File: src/rtl/mem_arbiter_pkg.sv
// Shared types for the instruction/data memory bus arbiter.
package mem_arbiter_pkg;

  typedef enum logic [1:0] {
    IDLE  = 2'd0,
    GNT_I = 2'd1,
    GNT_D = 2'd2
  } arb_state_e;

  typedef enum logic {
    GRANT_IMEM = 1'b0,
    GRANT_DMEM = 1'b1
  } grant_e;

endpackage

File: src/rtl/mem_arb_watchdog.sv
// Grant-cycle watchdog: counts ack-less grant cycles and flags the LIMIT-th one.
module mem_arb_watchdog #(
  parameter int LIMIT = 255
) (
  input  logic clk,
  input  logic rst_n,
  input  logic start,
  input  logic active,
  input  logic ack,
  output logic expired
);

  localparam int CNT_W = $clog2(LIMIT + 1);

  logic [CNT_W-1:0] count_reg;

  always_ff @(posedge clk or negedge rst_n) begin
    if (!rst_n) begin
      count_reg <= '0;
    end else if (start) begin
      count_reg <= '0;
    end else if (active && !ack) begin
      count_reg <= count_reg + 1'b1;
    end
  end

  // Grant cycle N sees count N-1, so this fires in the LIMIT-th grant cycle.
  assign expired = active & ~ack & (count_reg == CNT_W'(LIMIT - 1));

endmodule

File: src/rtl/mem_arbiter.sv
// Round-robin arbiter sharing one memory bus between fetch and load/store ports.
// Optional grant watchdog enabled by defining ARB_TIMEOUT_EN.
module mem_arbiter
  import mem_arbiter_pkg::*;
#(
  parameter int ADDR_W         = 32,
  parameter int DATA_W         = 32,
  parameter int TIMEOUT_CYCLES = 255
) (
  input  logic                clk,
  input  logic                rst_n,
  input  logic                imem_read,
  input  logic [ADDR_W-1:0]   imem_addr,
  output logic [DATA_W-1:0]   imem_rdata,
  output logic                imem_ready,
  input  logic                dmem_read,
  input  logic                dmem_write,
  input  logic [ADDR_W-1:0]   dmem_addr,
  input  logic [DATA_W-1:0]   dmem_wdata,
  input  logic [DATA_W/8-1:0] dmem_be,
  output logic [DATA_W-1:0]   dmem_rdata,
  output logic                dmem_ready,
  output logic                bus_req,
  output logic                bus_we,
  output logic [ADDR_W-1:0]   bus_addr,
  output logic [DATA_W-1:0]   bus_wdata,
  output logic [DATA_W/8-1:0] bus_be,
  input  logic [DATA_W-1:0]   bus_rdata,
  input  logic                bus_ack,
  output logic                bus_timeout
);

  arb_state_e state_reg;
  grant_e     last_grant_reg;

  logic dmem_req;
  logic grant_d;
  logic grant_i;
  logic start;
  logic active;
  logic timeout_hit;
  logic done;

  assign dmem_req = dmem_read | dmem_write;
  // On contention the port that did not win last time takes the bus.
  assign grant_d  = dmem_req & (~imem_read | (last_grant_reg == GRANT_IMEM));
  assign grant_i  = imem_read & ~grant_d;
  assign start    = (state_reg == IDLE) & (imem_read | dmem_req);
  assign active   = (state_reg != IDLE);

`ifdef ARB_TIMEOUT_EN
  mem_arb_watchdog #(
    .LIMIT(TIMEOUT_CYCLES)
  ) u_watchdog (
    .clk     (clk),
    .rst_n   (rst_n),
    .start   (start),
    .active  (active),
    .ack     (bus_ack),
    .expired (timeout_hit)
  );
`else
  logic unused_timeout_cfg;
  assign unused_timeout_cfg = (TIMEOUT_CYCLES == 0) & active;
  assign timeout_hit        = 1'b0;
`endif

  assign done        = bus_ack | timeout_hit;
  assign bus_timeout = timeout_hit;
  assign imem_ready  = (state_reg == GNT_I) & done & imem_read;
  assign dmem_ready  = (state_reg == GNT_D) & done & dmem_req;

  // A watchdog abort returns zero data because bus_ack is low in that cycle.
  generate
    for (genvar gi = 0; gi < DATA_W; gi++) begin : g_rdata
      assign imem_rdata[gi] = bus_rdata[gi] & imem_ready & bus_ack;
      assign dmem_rdata[gi] = bus_rdata[gi] & dmem_ready & bus_ack;
    end
  endgenerate

  always_ff @(posedge clk or negedge rst_n) begin
    if (!rst_n) begin
      state_reg      <= IDLE;
      last_grant_reg <= GRANT_IMEM;
      bus_req        <= 1'b0;
      bus_we         <= 1'b0;
      bus_addr       <= '0;
      bus_wdata      <= '0;
      bus_be         <= '0;
    end else begin
      case (state_reg)
        IDLE: begin
          if (grant_d) begin
            state_reg      <= GNT_D;
            last_grant_reg <= GRANT_DMEM;
            bus_req        <= 1'b1;
            bus_we         <= dmem_write;
            bus_addr       <= dmem_addr;
            bus_wdata      <= dmem_write ? dmem_wdata : '0;
            bus_be         <= dmem_write ? dmem_be : '1;
          end else if (grant_i) begin
            state_reg      <= GNT_I;
            last_grant_reg <= GRANT_IMEM;
            bus_req        <= 1'b1;
            bus_we         <= 1'b0;
            bus_addr       <= imem_addr;
            bus_wdata      <= '0;
            bus_be         <= '1;
          end
        end
        GNT_I, GNT_D: begin
          if (done) begin
            state_reg <= IDLE;
            bus_req   <= 1'b0;
            bus_we    <= 1'b0;
            bus_addr  <= '0;
            bus_wdata <= '0;
            bus_be    <= '0;
          end
        end
        default: state_reg <= IDLE;
      endcase
    end
  end

endmodule
File: config.mk
export PLATFORM = asap7
export DESIGN_NAME = mem_arbiter
export DESIGN_NICKNAME = d
export VERILOG_FILES = /design/src/rtl/mem_arbiter_pkg.sv /design/src/rtl/mem_arb_watchdog.sv /design/src/rtl/mem_arbiter.sv
export SDC_FILE = /design/constraint.sdc
export NUM_CORES = 1
export LEC_CHECK = 0
export BUFFER_PORTS_ARGS = -buffer_cell BUFx2_ASAP7_75t_R
export CAP_MARGIN = 20
export CORE_MARGIN = 1.2
export CORE_UTILIZATION = 45
export CORNER = TC
export DETAILED_ROUTE_END_ITERATION = 6
export PLACE_DENSITY_LB_ADDON = 0.2
export SYNTH_ARGS = -nofsm -noshare
export SYNTH_HDL_FRONTEND = slang
export SYNTH_SLANG_ARGS = --single-unit
File: constraint.sdc
# times in ps, capacitances in fF
create_clock -name clk -period 300 [get_ports clk]
set_input_delay 60 -clock clk [delete_from_list [all_inputs] [get_ports clk]]
set_output_delay 60 -clock clk [all_outputs]
set_load 1 [all_outputs]
==> flow_summary.ini, run 1 <==
[critical_path]
cp_top_family = simple AND/OR/NAND/NOR gates
crit_fanout = 17
required_ps = 240
arrival_ps = 263
slowest_stage = DFFASRHQNx1
crit_chain = INVx1 > AND4x2 > BUFx6f > AND2x2 > BUFx2
path_class = reg -> out
slowest_delay_ps = 66
start_kind = flip-flop
rrSetupSlack_ps = 15
cp-end-kind = output pin
critPathBufInv = 3

[die]
dieWidth_um = 13.8
initial_core_util_pct = 46.8
fp.coreArea_um2 = 126
row_count = 41
num_io_pins = 275
die_h_um = 13.8
fp.dieArea_um2 = 191

[timing]
max_freq_ghz = 3.09
slew_viol_final = 0
slew_headroom_pct = 55.6
worst_pin_slew_ps = 142
fin_ws_ps = -23.3
fin_crit_ps = 323
rsz0062_at_grt = true
hold_viol = 0
post-route-period-util_pct = 108
finalClockSkew_ps = 3.85
report.final.setup_viol = 66
holdWs_ps = 14.3

[cells_and_area]
final_area_um2 = 86.6
layout_commonest_cell = BUFx2
nets = 892
most-common-layout-cells = 243 x BUFx2, 73 x INVx1, 73 x DFFASRHQNx1, 73 x TIEHIx1, 60 x AO22x2
layout-area-overhead-vs-synth_pct = 47.4
drive_gt1_share_pct = 59.8
reg_top3 = bus_addr (32), bus_wdata (32), bus_be (4)
layout.cells.non_filler = 841
diodes = 0
nFillCells = 685

[status]
status = finished with violations
violations = setup timing

[place]
io_buffers = 273
dp_hpwl_mm = 1.39
gp_congestion = 0.582
dp_slack_ps = 26.0
dpl_cell_area_um2 = 82.7
placed_cells = 814

[global_route]
overflow = 0
grt_pass1_wl_mm = 2.78
grt_pass1_vias = 5377
grt_max_degree = 74
grtUsageTotal_pct = 11.2

[logic_synthesis]
synth_top_area_share_pct = 47.1
synth_fa_ha_area_share_pct = 0
synth_cell_types = 24
synth_top_cell_by_area = DFFASRHQNx1
synthCells = 411
synth_compound_area_share_pct = 30.1
synth_xor_area_share_pct = 0.273
syn_area_per_cell_um2 = 0.143
yosysSeqAreaShare_pct = 47.1
synth_comb_area_leader = compound AO/OA/AOI/OAI gates
ys_warn_count = 1
synth-seq-cells = 73
netlist_top_cells_area = DFFASRHQNx1 47%, AO22x2 15%, OA211x2 6.9%
netlist_area_um2 = 58.7
synth-simple-area-share_pct = 11.4

[clocking]
holdBufCountCts = 0
root_buffer = BUFx4
tritoncts = done
cts_max_path_buffers = 2
numCtsBuffers = 9
clkSinkCount = 73
clk_latency_ps = 62
clk_pin_slew_ps = 23
htreeDepth = 3

[power]
p_leak_nw = 68.8
power_density_nw_per_um2 = 17300
peakVddDrop_mv = 4.69

[run]
cap_violations = 0

[drt]
vias_per_cell = 6.63
drt_iter0_drc = 94
drc_errors = 0
wl_per_cell_um = 2.15
ant_nets = 0
detail_route.first_pass.iterations = 4
vias = 5578
routed_wl_mm = 1.81

[min_path]
hold_class = in -> reg
cell type report:
type / instances / area, um2 / area share [%]
timing repair buffer: 295 / 22.8 / 26.3
tie: 74 / 3.24 / 3.74
clock buffer: 14 / 1.49 / 1.72
multi-input combinational: 227 / 25.6 / 29.6
inverter: 74 / 3.27 / 3.77
clock inverter: 2 / 0.146 / 0.168
sequential: 73 / 27.7 / 32.0
tap: 82 / 2.39 / 2.76
stage by stage:
step           setup TNS (ps)  power [mW]  util, %
6_report                -1014        1.49     69.0
4_1_cts                  -953        1.50     68.9
2_1_floorplan               0        1.03        -
3_5_place_dp                0        1.27     65.9
3_3_place_gp                0        1.26     65.9
5_1_grt                 -1593        1.55     69.0
synth_stat cells (all sizes together):
cell / number
AND2: 33
AND3: 33
AND4: 1
AO21: 38
AO22: 64
AOI21: 1
BUF: 40
DFFASRHQN: 73
INV: 74
NAND2: 3
NOR2: 3
OA21: 5
OA211: 35
OAI21: 2
OAI22: 1
OR2: 1
OR3: 1
TIEHI: 1
TIELO: 1
XOR2: 1
path summary, 6_finish.rpt:
check | startpoint | to | depth (start not counted)
max in group asynchronous | rst_n | bus_addr[12] | 2
max | state_reg[0] | imem_rdata[21] | 5
min reg2reg | bus_be[2] | bus_be[2] | 2
max reg2reg | state_reg[0] | bus_wdata[18] | 6
min in group asynchronous | rst_n | bus_wdata[22] | 2
min | dmem_wdata[1] | bus_wdata[1] | 2
routing by layer:
layer,vias to the layer above,track usage (%),routed length [um]
M1,2024,-,-
M2,2859,22.9,594
M3,508,20.7,783
M4,187,5.44,241
M5,0,7.03,186
M6,0,0,0
M7,-,0,0
kinds of logic after synthesis:
logic type	count (synthesis)
AO/OA/AOI/OAI	146
XOR/XNOR	1
buffers and inverters	114
flip-flops	73
other	2
AND/OR/NAND/NOR	75
power breakdown:
part	switching (mW)	internal, mW
Clock	0.0971	0.0884
Sequential	0.0414	0.435
Combinational	0.402	0.430
Total	0.541	0.953
what timing repair did:
| action | 4_1_cts | 5_1_grt |
|---|---|---|
| gates resized for setup | 45 | 1 |
| gates cloned | 6 | 0 |
| endpoints found under the setup margin | 66 | 66 |
| setup buffers | 5 | 1 |
| pin swaps | 23 | 5 |
Power figures use the tool's default switching activity.
==> inputs of run 2 (changes only) <==
clock period = 315 ps   (was 300 ps; I/O delays follow)
==> run 2 against run 1 <==
Against the previous run:
- the run still ends with setup timing unresolved
- clock skew up 0.33 ps
- count of clock-buffer cells in the layout grew 1
- cell count fell by 0.95%
- sequential power is 5.0% lower
- hold slack better by 2.5 ps
- largest power group unchanged
- highest routed layer unchanged
==> flow_summary.ini, run 2 (synthesis gave the netlist of run 1 again) <==
[timing]
slew_headroom_pct = 57.1
rsz0062_at_grt = true
slew_viol_final = 0
worst_pin_slew_ps = 137
finalClockSkew_ps = 4.19
fin_crit_ps = 329
report.final.setup_viol = 65
tns_ps = -520
post-route-period-util_pct = 105
hold_viol = 0
fin_ws_ps = -14.4
max_freq_ghz = 3.04
holdWs_ps = 16.8

[critical_path]
path_class = reg -> out
arrival_ps = 266
required_ps = 252
crit_fanout = 17
cp-end-kind = output pin
rrSetupSlack_ps = 36
start_kind = flip-flop

[cells_and_area]
nFillCells = 704
finalCoreUtilization_pct = 67.8
drive_gt1_share_pct = 59.3
layout_commonest_cell = BUFx2
diodes = 0
most-common-layout-cells = 274 x BUFx2, 74 x INVx1, 73 x DFFASRHQNx1, 73 x TIEHIx1, 60 x AO22x2
reg_top3 = bus_addr (32), bus_wdata (32), bus_be (4)
final_area_um2 = 85.1
nets = 884
layout-area-overhead-vs-synth_pct = 44.9

[power]
power_density_nw_per_um2 = 16500
peakVddDrop_mv = 4.45
finalPower_mw = 1.40
p_leak_nw = 66.0

[clocking]
clk_latency_ps = 62
numCtsBuffers = 9
clkSinkCount = 73
htreeDepth = 3
clk_pin_slew_ps = 23
cts_max_path_buffers = 2
tritoncts = done
root_buffer = BUFx4
holdBufCountCts = 0

[die]
die_h_um = 13.8
fp.coreArea_um2 = 126
num_io_pins = 275
initial_core_util_pct = 46.8
row_count = 41
dieWidth_um = 13.8
fp.dieArea_um2 = 191

[run]
cap_violations = 0

[min_path]
hold_class = in -> reg

[drt]
vias_per_cell = 6.59
wl_per_cell_um = 2.12
drc_errors = 0
vias = 5488
detail_route.first_pass.iterations = 3
drt_iter0_drc = 103
ant_nets = 0
routed_wl_mm = 1.76

[place]
dp_hpwl_mm = 1.37
io_buffers = 273
gp_congestion = 0.585
dpl_cell_area_um2 = 82.4

[global_route]
grt_pass1_vias = 5192
grtUsageTotal_pct = 10.8
grt_pass1_wl_mm = 2.67
grt_max_degree = 74
overflow = 0

[status]
violations = setup timing
status = finished with violations
-- run 2: cell count changes in the layout (fill, tap and decap cells not counted), sizes merged --
cell	before	now
BUF	309	306
AND3	38	34
INV	76	75
-- run 2: final cells by class --
type	count	area, um2	share of cell area, %
clock inverters	1	0.0875	0.103
clock buffers	15	1.76	2.07
tie cells	74	3.24	3.80
inverters	74	3.24	3.80
well taps	82	2.39	2.81
repair buffers	291	21.9	25.7
multi-input cells	223	24.8	29.2
flip-flops and latches	73	27.7	32.5
-- run 2: report_power, final --
part	switching (mW)	leakage, nW	internal [mW]
Combinational	0.373	52.1	0.386
Clock	0.0913	2.27	0.101
Sequential	0.0386	11.7	0.414
-- run 2: per-layer routing --
metal,GRT usage [%],vias up,part of all wire [%],wire length [um]
M1,-,2000,-,-
M2,21.9,2815,33,577
M3,19.5,484,43,756
M4,6.16,189,14,250
M5,6.58,0,10,179
M6,0,0,0,0
M7,0,-,0,0
-- run 2: stage by stage --
stage               setup WS, ps  std cells
finish                     -14.4        833
global route               -21.1        833
CTS                        -11.2        832
detailed placement          26.7        812
global placement            33.4        812
floorplan                   57.6        483
-- run 2: critical path, stage by stage, from the launching register on --
cell and delay, ps:
DFFASRHQNx1 68, BUFx3 24, AND4x2 38, BUFx10 27, AND2x2 23, BUFx2 19
-- run 2: worst paths after layout --
check,startpoint,to,cells after the start
max in group asynchronous,rst_n,bus_addr[1],2
worst max-delay path,state_reg[1],imem_rdata[17],5
worst min register to register,bus_wdata[9],bus_wdata[9],2
worst max register to register,state_reg[0],bus_addr[11],5
min in group asynchronous,rst_n,bus_wdata[22],2
worst min-delay path,dmem_wdata[16],bus_wdata[16],2
-- run 2: what timing repair did --
item                                    4_1_cts  5_1_grt
resized for setup                             1        7
endpoints found under the setup margin       66       66
pin swaps                                     1        0
setup buffers                                 3        0
gates cloned                                  1        1
==> inputs of run 3 (changes only) <==
==> constraint.sdc (replaced) <==
# times in ps, capacitances in fF
create_clock -name clk -period 315 [get_ports clk]
set_input_delay 15.75 -clock clk [delete_from_list [all_inputs] [get_ports clk]]
set_output_delay 15.75 -clock clk [all_outputs]
set_load 1 [all_outputs]
==> run 3 against run 2 <==
Against the previous run:
- the flow now finishes without violations
- fmax grew 8.3%
- setup slack improved by 25 ps
- routed wire length grew 6.9%
- die area unchanged
- utilization increased by 5.4 points
- sequential cell count did not move
- combinational power is 1% higher
- hold slack got worse by 14 ps
==> flow_summary.ini, run 3 (synthesis gave the netlist of run 1 again) <==
[global_route]
overflow = 0
grt_max_degree = 61
grt_pass1_wl_mm = 2.89
grt_pass1_vias = 5668
grtUsageTotal_pct = 11.6

[timing]
slew_headroom_pct = 55.6
fin_crit_ps = 304
holdWs_ps = 3.24
report.final.setup_viol = 0
hold_viol = 0
max_freq_ghz = 3.29
rsz0062_at_grt = false
slew_viol_final = 0
tns_ps = 0
finalClockSkew_ps = 3.11
post-route-period-util_pct = 96.5
worst_pin_slew_ps = 142

[clocking]
tritoncts = done
htreeDepth = 3
clkSinkCount = 73
clk_pin_slew_ps = 25
clk_latency_ps = 62
cts_max_path_buffers = 2
root_buffer = BUFx4
numCtsBuffers = 9

[die]
row_count = 41
fp.dieArea_um2 = 191
dieWidth_um = 13.8
fp.coreArea_um2 = 126
num_io_pins = 275
die_h_um = 13.8
initial_core_util_pct = 46.8

[power]
peakVddDrop_mv = 5.13
p_clk_share_pct = 13.4
finalPower_mw = 1.41
p_leak_nw = 71.4
power_density_nw_per_um2 = 15400
seq_power_share_pct = 32.1
p_int_uw = 898
power.switching_uw = 514
p_sw_share_pct = 36.4
p_comb_share_pct = 54.5

[drt]
wl_per_cell_um = 2.02
vias_per_cell = 6.35
ant_nets = 0
routed_wl_mm = 1.89
dr_wl_m3_um = 876
drt_iter0_drc = 156
wl_m2_um = 594
wl_m4_um = 243
drc_errors = 0
vias = 5927
detail_route.first_pass.iterations = 4

[cells_and_area]
seqCellArea_um2 = 27.7
most-common-layout-cells = 380 x BUFx2, 74 x INVx1, 73 x DFFASRHQNx1, 73 x TIEHIx1, 60 x AO22x2
layout.cells.non_filler = 933
nFillCells = 630
nets = 985
drive_gt1_share_pct = 63.9
final_area_um2 = 91.8
layout_commonest_cell = BUFx2
multi_input_area_um2 = 24.5
reg_top3 = bus_addr (32), bus_wdata (32), bus_be (4)
layout-area-overhead-vs-synth_pct = 56.3
diodes = 0

[critical_path]
slowest_stage = DFFASRHQNx1
cp-end-kind = output pin
slowest_delay_ps = 67
arrival_ps = 288
path_class = reg -> out
cp_top_family = buffers and inverters
required_ps = 299
crit_chain = INVx1 > AND3x4 > BUFx3 > AND3x1 > BUFx2
start_kind = flip-flop
critPathBufInv = 3
crit_fanout = 33

[run]
cap_violations = 0

[min_path]
hold_class = in -> reg

[place]
placed_cells = 808
dpl_cell_area_um2 = 82.0
io_buffers = 273
gp_congestion = 0.572
dp_hpwl_mm = 1.35

[status]
status = completed
==> run 3: cell types whose count changed in the layout (fill, tap and decap cells not counted), moves of 3 or more <==
| cell | change |
|---|---|
| BUFx2 | +106 |
| BUFx3 | -3 |
| BUFx6f | -3 |
| BUFx8 | -3 |
==> run 3: cell type report <==
type | count | share of cell area, %
inverter | 74 | 3.52
tap | 82 | 2.60
timing repair buffer | 393 | 31.6
multi-input combinational | 222 | 26.7
clock buffer | 12 | 1.64
sequential | 73 | 30.1
clock inverter | 3 | 0.286
tie | 74 | 3.52
==> run 3: power by group through the flow <==
stage / sequential (mW) / combinational (mW) / clock, mW
floorplan: 0.452 / 0.530 / 0
global placement: 0.464 / 0.718 / 0
detailed placement: 0.466 / 0.725 / 0
CTS: 0.453 / 0.765 / 0.191
global route: 0.458 / 0.808 / 0.200
finish: 0.453 / 0.769 / 0.189
==> run 3: worst paths after layout <==
path,start,to,slack [ps],depth (start not counted)
worst max-delay path,state_reg[1],dmem_rdata[2],11,5
max in group asynchronous,rst_n,bus_wdata[6],263,4
worst max register to register,state_reg[0],bus_wdata[14],46,6
worst min-delay path,dmem_wdata[17],bus_wdata[17],3,4
worst min register to register,bus_be[2],bus_be[2],69,2
min in group asynchronous,rst_n,bus_addr[27],9,4
==> run 3: per-stage QoR <==
stage | setup slack (ps) | util (%)
after CTS | 10.1 | 73.0
final | 11.0 | 73.1
after global placement | 57.2 | 65.3
after floorplan | 83.1 | -
after global routing | 3.65 | 73.1
after detailed placement | 49.5 | 65.3
==> run 3: what timing repair did <==
item / 4_1_cts / 5_1_grt
setup buffers: 3 / 0
endpoints found under the hold margin: 96 / 3
hold buffers: 104 / 3
setup endpoints to repair: 65 / 19
gates resized for setup: 0 / 1
==> run 3: layer usage <==
metal / vias up / GRT usage [%]
M6: 0 / 0
M5: 2 / 5.96
M2: 3027 / 23.0
M1: 2199 / -
M3: 519 / 22.9
M7: - / 0
M4: 180 / 5.50
==> run 3: tightest hold or removal path, delay by kind of cell <==
family                 cells  cell delay [ps]
AOI/OAI and AO/OA          1               19
buffers and inverters      3               49
